<file path="src/rtl/icache_fetch_responder_if.sv">
// Fetch-side and memory-fill signals of the instruction cache, bundled as one port.
// The cache takes the slave modport; the fetch stage/memory model takes master.
interface icache_fetch_responder_if;
  logic [31:0] Instr_address_2IM;
  logic [31:0] Instr1_fIM;
  logic        miss;
  logic        Flush_IN;
  logic        Mem_Req_OUT;
  logic [31:0] Mem_Addr_OUT;
  logic        Mem_Valid_IN;
  logic [31:0] Mem_Data_IN;
  logic [31:0] Miss_Count_OUT;

  modport slave (
    input  Instr_address_2IM, Flush_IN, Mem_Valid_IN, Mem_Data_IN,
    output Instr1_fIM, miss, Mem_Req_OUT, Mem_Addr_OUT, Miss_Count_OUT
  );

  modport master (
    output Instr_address_2IM, Flush_IN, Mem_Valid_IN, Mem_Data_IN,
    input  Instr1_fIM, miss, Mem_Req_OUT, Mem_Addr_OUT, Miss_Count_OUT
  );
endinterface

</file>
<file path="src/rtl/icache_fetch_responder.sv">
// Direct-mapped instruction cache: combinational hit path, line-fill burst on miss.
// Flush during a fill poisons the line so it drains but never becomes valid.
module icache_fetch_responder #(
  parameter int LINE_WORDS = 4,
  parameter int NUM_LINES  = 16
) (
  input  logic                           CLK,
  input  logic                           RESET,
  icache_fetch_responder_if.slave        fif
);
  localparam int WB = $clog2(LINE_WORDS);
  localparam int IB = $clog2(NUM_LINES);
  localparam int TB = 32 - 2 - WB - IB;

  typedef enum logic [1:0] {IDLE, REQ, FILL} state_t;

  state_t               state_q, state_d;
  logic [NUM_LINES-1:0] valid_q, valid_d;
  logic                 poison_q, poison_d;
  logic [WB-1:0]        cnt_q, cnt_d;
  logic [31:0]          maddr_q, maddr_d;
  logic [31:0]          mcnt_q, mcnt_d;

  logic [31:0]          data_q [NUM_LINES][LINE_WORDS];
  logic [TB-1:0]        tag_q  [NUM_LINES];
  logic                 data_we, tag_we;

  logic [WB-1:0]        a_word;
  logic [IB-1:0]        a_idx;
  logic [TB-1:0]        a_tag;
  logic [IB-1:0]        f_idx;
  logic [TB-1:0]        f_tag;
  logic                 hit;

  assign a_word = fif.Instr_address_2IM[2 +: WB];
  assign a_idx  = fif.Instr_address_2IM[2+WB +: IB];
  assign a_tag  = fif.Instr_address_2IM[31 -: TB];
  // Fill target comes from the latched line address, not the live fetch address
  assign f_idx  = maddr_q[2+WB +: IB];
  assign f_tag  = maddr_q[31 -: TB];

  assign hit = (state_q == IDLE) && valid_q[a_idx] && (tag_q[a_idx] == a_tag);

  assign fif.miss           = !hit;
  assign fif.Instr1_fIM     = hit ? data_q[a_idx][a_word] : 32'h0;
  assign fif.Mem_Req_OUT    = (state_q == REQ);
  assign fif.Mem_Addr_OUT   = maddr_q;
  assign fif.Miss_Count_OUT = mcnt_q;

  always_comb begin
    state_d  = state_q;
    valid_d  = valid_q;
    poison_d = poison_q;
    cnt_d    = cnt_q;
    maddr_d  = maddr_q;
    mcnt_d   = mcnt_q;
    data_we  = 1'b0;
    tag_we   = 1'b0;
    case (state_q)
      IDLE: if (!hit && !fif.Flush_IN) begin
        maddr_d = {fif.Instr_address_2IM[31:2+WB], {(2+WB){1'b0}}};
        cnt_d   = '0;
        mcnt_d  = mcnt_q + 32'd1;
        state_d = REQ;
      end
      REQ: state_d = FILL;
      FILL: if (fif.Mem_Valid_IN) begin
        data_we = 1'b1;
        cnt_d   = cnt_q + 1'b1;
        if (cnt_q == WB'(LINE_WORDS-1)) begin
          tag_we  = 1'b1;
          state_d = IDLE;
        end
      end
      default: state_d = IDLE;
    endcase
    if (fif.Flush_IN) begin
      valid_d = '0;
      if (state_q != IDLE) poison_d = 1'b1;
    end
    // A flush on the final word cycle also keeps the line invalid
    if (tag_we) begin
      if (!poison_q && !fif.Flush_IN) valid_d[f_idx] = 1'b1;
      poison_d = 1'b0;
    end
  end

  always_ff @(posedge CLK) begin
    if (!RESET) begin
      state_q  <= IDLE;
      valid_q  <= '0;
      poison_q <= 1'b0;
      cnt_q    <= '0;
      maddr_q  <= '0;
      mcnt_q   <= '0;
    end else begin
      state_q  <= state_d;
      valid_q  <= valid_d;
      poison_q <= poison_d;
      cnt_q    <= cnt_d;
      maddr_q  <= maddr_d;
      mcnt_q   <= mcnt_d;
    end
  end

  always_ff @(posedge CLK) begin
    if (RESET && data_we) data_q[f_idx][cnt_q] <= fif.Mem_Data_IN;
    if (RESET && tag_we)  tag_q[f_idx]         <= f_tag;
  end
endmodule
</file>
<file path="src/flat_wrapper.sv">
// flat-port wrapper written by rule: the top's interface ports become plain ports
module icache_fetch_responder_flat 
#(
  parameter int LINE_WORDS = 4,
  parameter int NUM_LINES  = 16
)
  (CLK, RESET, fif_Instr_address_2IM, fif_Flush_IN, fif_Mem_Valid_IN, fif_Mem_Data_IN, fif_Instr1_fIM, fif_miss, fif_Mem_Req_OUT, fif_Mem_Addr_OUT, fif_Miss_Count_OUT);
  icache_fetch_responder_if fif_i ();
  input  logic CLK;
  input  logic RESET;
  input wire logic [$bits(fif_i.Instr_address_2IM)-1:0] fif_Instr_address_2IM;
  input wire logic [$bits(fif_i.Flush_IN)-1:0] fif_Flush_IN;
  input wire logic [$bits(fif_i.Mem_Valid_IN)-1:0] fif_Mem_Valid_IN;
  input wire logic [$bits(fif_i.Mem_Data_IN)-1:0] fif_Mem_Data_IN;
  output wire logic [$bits(fif_i.Instr1_fIM)-1:0] fif_Instr1_fIM;
  output wire logic [$bits(fif_i.miss)-1:0] fif_miss;
  output wire logic [$bits(fif_i.Mem_Req_OUT)-1:0] fif_Mem_Req_OUT;
  output wire logic [$bits(fif_i.Mem_Addr_OUT)-1:0] fif_Mem_Addr_OUT;
  output wire logic [$bits(fif_i.Miss_Count_OUT)-1:0] fif_Miss_Count_OUT;
  assign fif_i.Instr_address_2IM = fif_Instr_address_2IM;
  assign fif_i.Flush_IN = fif_Flush_IN;
  assign fif_i.Mem_Valid_IN = fif_Mem_Valid_IN;
  assign fif_i.Mem_Data_IN = fif_Mem_Data_IN;
  assign fif_Instr1_fIM = fif_i.Instr1_fIM;
  assign fif_miss = fif_i.miss;
  assign fif_Mem_Req_OUT = fif_i.Mem_Req_OUT;
  assign fif_Mem_Addr_OUT = fif_i.Mem_Addr_OUT;
  assign fif_Miss_Count_OUT = fif_i.Miss_Count_OUT;
  icache_fetch_responder #(.LINE_WORDS(LINE_WORDS), .NUM_LINES(NUM_LINES)) u_core (.CLK(CLK), .RESET(RESET), .fif(fif_i));
endmodule
</file>
<file path="config.mk">
export PLATFORM = asap7
export DESIGN_NAME = icache_fetch_responder_flat
export DESIGN_NICKNAME = d
export VERILOG_FILES = /design/src/rtl/icache_fetch_responder_if.sv /design/src/rtl/icache_fetch_responder.sv /design/src/flat_wrapper.sv
export SDC_FILE = /design/constraint.sdc
export NUM_CORES = 2
export LEC_CHECK = 0
export BUFFER_PORTS_ARGS = -buffer_cell BUFx3_ASAP7_75t_R
export CAP_MARGIN = 20
export CORE_AREA = 2 2 49.3 68.4
export CORNER = WC
export CTS_CLUSTER_DIAMETER = 20
export CTS_CLUSTER_SIZE = 14
export DETAILED_ROUTE_END_ITERATION = 7
export DIE_AREA = 0 0 51.3 70.4
export PLACE_DENSITY = 0.78
export SLEW_MARGIN = 0
export SYNTH_ARGS = -nofsm -noshare
export SYNTH_HDL_FRONTEND = slang
export SYNTH_SLANG_ARGS = --single-unit
</file>
<file path="constraint.sdc">
# times in ps, capacitances in fF
create_clock -name CLK -period 895 [get_ports CLK]
set_input_delay 44.75 -clock CLK [delete_from_list [all_inputs] [get_ports CLK]]
set_output_delay 44.75 -clock CLK [all_outputs]
set_load 2 [all_outputs]
</file>
# == Word level (Yosys, flattened, before mapping) ==
# Memory sizes are Yosys's and may differ from the RTL's.
# Index checks and enable logic that the tools add are counted.
# classes
addsub,2
magnitude_cmp,6
n_eq_ne,7
muxes,29
bitwise_logic,4
n_reduce_logical,19
# ops
operator,n
$mux 128,1
$mux 32,4
$bmux 32 s2,1
$demux 32 s2,1
$mux 16,3
$add 32x1->32 const B,1
$eq 24x24->1,1
$or 16x16->16,1
$lt 4x5->1 const B,2
$mux 1,10
$mux 2,5
$logic_and 1x1->1,8
$ge 3x3->1 const B,2
$not 2->3,2
$pmux 2 s3,1
$reduce_and 3->1,2
$bmux 1 s4,1
$demux 1 s4,1
$eq 2x2->1 const B,2
$ge 4x1->1 const B,1
$ne 2x2->1 const B,2
$pmux 2 s2,1
$reduce_and 2->1,2
$reduce_bool 2->1,2
8 further kinds,10
# totals
reg_bits,81
ramBits,2432
in_bits,68
out_inout_bits,98
elab_cells,75
n_memories,2
# memory_table
name,words,word_bits,rd,rd_clocked_by_memory_dff,write_ports,line_no,source
u_core.data_q,16,128,1,0,1,icache_fetch_responder.sv:24,logic [31:0] data_q [NUM_LINES][LINE_WORDS];
u_core.tag_q,16,24,1,0,1,icache_fetch_responder.sv:25,logic [TB-1:0] tag_q [NUM_LINES];

# == Logic depth before layout (Yosys ltp) ==
# depth
word_depth,8
mapped_depth,17
ltp_nobuf,11

# == Worst setup path before layout ==
# Ideal clock, no wire load.
# synth_path
path_kind,register -> register
start,register u_core.mcnt_q[0] (netlist: u_core.fif.Miss_Count_OUT[0])
end,register u_core.mcnt_q[28] (netlist: u_core.fif.Miss_Count_OUT[28])
setup_time_ps,30.0
arrival_time_ps,740.7
required_ps,865.0
setup_slack_ps,124.3
stages_incl_launch_ff,12
path_buffers,1
period_less_slack_ps,770.7
cell_sequence,DFFHQNx1 OR4x1 OR3x1 OR4x1 OR5x1 OR4x1 OR3x1 NOR2x1 OAI21x1 BUFx2 OR4x1 NAND2x1
# synth_between
elab_chain_cells,1
# synth_lines
item,line_no,source
"start, declared",icache_fetch_responder.sv:22,"logic [31:0] mcnt_q, mcnt_d;"
"start signal, assigned",icache_fetch_responder.sv:102,mcnt_q <= mcnt_d;
$add 32x1->32,icache_fetch_responder.sv:63,mcnt_d = mcnt_q + 32'd1;
# Every way passes these cells.
# A chain may end at the register's enable or synchronous reset.

# == Final worst setup path ==
# layout_path
start,memory u_core.tag_q[3][1] (netlist bit)
end,output port fif_Instr1_fIM[30]
# layout_between
elab_chain_cells,4
# layout_lines
item,line_no,source
"start, declared",icache_fetch_responder.sv:25,
$mem_v2 16x24,-,
$eq 24x24->1,icache_fetch_responder.sv:42,assign hit = (state_q == IDLE) && valid_q[a_idx] && (tag_q[a_idx] == a_tag);
$logic_and 1x1->1,icache_fetch_responder.sv:42,
$mux 32,icache_fetch_responder.sv:45,assign fif.Instr1_fIM = hit ? data_q[a_idx][a_word] : 32'h0;
"end, declared",flat_wrapper.sv:15,output wire logic [$bits(fif_i.Instr1_fIM)-1:0] fif_Instr1_fIM;
# Every way passes these cells.

==> flow_summary.json <==
{
  "antenna_cells": 0,
  "startpoint": "u_core.tag_q[3][1]",
  "die_area_um2": 3610,
  "ys_seq_area_share_pct": 42.8,
  "cts_made_buffers": 205,
  "pin_count": 166,
  "antenna_left": 0,
  "mostFrequentLayoutCell": "AO21x1",
  "finalNetCount": 13400,
  "timing.final.crit_share_pct": 104,
  "cp_data_required_time_ps": 850,
  "grt_pass1_wl_um": 61100,
  "grt_max_degree": 99,
  "grt-ovfl-total": 0,
  "leakage_uw": 24.1,
  "port_buffers": 159,
  "clockRootBuffer": "BUFx16f",
  "critPathBufInv": 3,
  "layout-drive-gt1-share_pct": 22.4,
  "fmax_mhz": 1080,
  "m3_usage_pct": 29.4,
  "place_congestion": 0.595,
  "use_m4_pct": 2.71,
  "drt_drc_violations_left": 0,
  "place_area_um2": 1680,
  "worstSetupPathType": "reg -> out",
  "area_delta_synth_final_pct": 4.10,
  "synthDistinctLibCells": 41,
  "r2r_start": "u_core.fif.Miss_Count_OUT[0]",
  "drv_cap": 0,
  "fin_crit_ps": 927,
  "crit_chain": "NAND2x1 -> OA211x2 -> OR3x1 -> OA211x2 -> OR3x1 -> XOR2x2 -> OR4x1 -> OR5x1 -> NOR2x1 -> BUFx6f -> BUFx6f -> OA211x2 -> BUFx6f",
  "path_max_fanout": 7,
  "multi_input_area_um2": 845,
  "firstDrtPassIters": 6,
  "finalHoldViolCount": 0,
  "critical_path.slowest_cell": "DFFHQNx1",
  "cts_tree": "done",
  "setup_slack_ps": -32.4,
  "synth_area_um2": 1710,
  "relSlewSlack_pct": 2.49,
  "violations": "negative setup slack",
  "finClkSkew_ps": 34.4,
  "worstPathArrival_ps": 883,
  "hp-class": "in -> reg",
  "mostFrequentLayoutCells": "3411 x AO21x1, 2513 x DFFHQNx1, 1937 x NOR2x1",
  "fillers": 15500,
  "grt_use_total_pct": 13.3,
  "status": "finished, violations left",
  "min_from": "fif_Instr_address_2IM[21]",
  "irDropWorstVdd_mv": 2.44,
  "async_flop_share_pct": 0,
  "via_per_inst": 8.56,
  "avgSynthCellArea_um2": 0.124,
  "wl_per_cell_um": 3.01,
  "clock_sinks": 2513,
  "slowest_delay_ps": 85,
  "rows": 245,
  "clk_pin_slew_ps": 20,
  "syn_inst": 13800,
  "htree_levels": 4,
  "cts_buffer_depth": 4,
  "die_width_um": 51.3,
  "routed_wirelength_um": 41900,
  "seq_area_um2": 733,
  "finalInstanceArea_um2": 1780,
  "setup_viol": 31,
  "drtIter0Drc": 3061,
  "rsz0062_at_grt": "yes",
  "clk_latency_ps": 194,
  "hold_ws_ps": 17.0,
  "grt.m2_usage_pct": 30.3,
  "core_area_um2": 3120,
  "grt_pass1_vias": 104000,
  "path_delay_family": "simple AND/OR/NAND/NOR gates",
  "p_per_area_nw_per_um2": 3400,
  "finalMaxSlewViolations": 0,
  "endpoint_kind": "primary output",
  "start_kind": "flip-flop",
  "top_usage_layer": "M2",
  "yosys_warnings": 1,
  "tightest_slew_ps": 312,
  "synth_seq_cells": 2513,
  "synth_flop_cell": "DFFHQNx1",
  "start_util_pct": 54.8,
  "num_vias": 119000,
  "die_h_um": 70.4,
  "dp_hpwl_um": 24800
}
registers in the layout (all words and copies together), names as in the netlist:
name and count:
u_core.data_q 2048, u_core.tag_q 384, u_core.fif.Miss_Count_OUT 32, u_core.fif.Mem_Addr_OUT 28, u_core.valid_q 16, u_core.cnt_q 2
u_core.state_q 2, u_core.poison_q 1
metal layers:
metal	share of wire (%)	wire length (um)
M5	2.0	839
M3	51	21500
M6	0.033	14
M4	13	5540
M2	33	14000
M7	0	0
tightest hold or removal path, stage by stage:
cell,delay (ps)
BUFx2,22
BUFx3,31
BUFx2,29
OR2x2,25
BUFx2,23
OA211x2,31
logic make-up after synthesis:
kind of cell	share of synthesized area [%]
AO/OA/AOI/OAI	27.2
flip-flops	42.8
XOR/XNOR	0.0562
other	0.00256
buffers and inverters	7.82
AND/OR/NAND/NOR	22.1
synthesized netlist by cell type, types with 4 or more instances:
master	n	share of area, %
AND2x2	792	4.0
AND3x1	299	1.5
AND4x1	9	0.054
AO211x2	4	0.055
AO21x1	3411	17
AO221x1	15	0.13
AO22x1	11	0.084
AO32x1	9	0.061
AOI211x1	15	0.15
AOI21x1	45	0.31
AOI221x1	6	0.072
AOI22x1	6	0.051
BUFx2	1398	6.0
BUFx3	15	0.077
DFFHQNx1	2513	43
INVx1	688	1.8
NAND2x1	895	4.6
NAND3x1	5	0.047
NOR2x1	1937	9.9
NOR3x1	8	0.075
OA211x2	675	4.6
OA21x2	515	3.1
OA33x2	5	0.043
OAI21x1	127	0.87
OAI22x1	24	0.20
OR2x2	55	0.28
OR3x1	265	1.4
OR4x1	26	0.16
OR5x1	11	0.075
XNOR2x2	4	0.037
report_power, final:
group,total [uW],switching (uW),internal (uW)
Clock,2730,951,1780
Combinational,529,282,234
Sequential,2800,46.2,2750
area by class of cell:
cell class | count | area share, %
tie | 4 | 0.00982
sequential | 2513 | 41.1
clock inverter | 5 | 0.0655
clock buffer | 207 | 4.97
inverter | 690 | 1.71
timing repair buffer | 702 | 3.69
tap | 613 | 1.00
multi-input combinational | 9184 | 47.4
metrics by stage:
stage | TNS (ps) | setup WS [ps] | total power, uW | instances | utilization (%)
finish | -546 | -32.4 | 6060 | 13900 | 57.1
global route | -1576 | -59.1 | 6160 | 13900 | 57.1
CTS | -1325 | -53.9 | 6050 | 13900 | 57.1
detailed placement | 0 | 31.2 | 3390 | 13500 | 53.7
global placement | 0 | 27.3 | 3380 | 13500 | 53.7
floorplan | 0 | 124 | 3320 | 13800 | -
final timing paths:
path | to | slack, ps | cells after the start
max | fif_Instr1_fIM[30] | -32 | 13
min | u_core.fif.Mem_Addr_OUT[21] | 17 | 6
max reg2reg | u_core.fif.Miss_Count_OUT[24] | 81 | 10
min reg2reg | u_core.tag_q[12][1] | 69 | 1
repair_timing:
action / CTS / global route
setup buffers: 9 / 1
pin swaps: 13 / 7
endpoints found under the setup margin: 33 / 33
hold buffers: 178 / 0
hold endpoints to repair: 1105 / 0
Note: power is estimated with default switching activity, not from simulation.
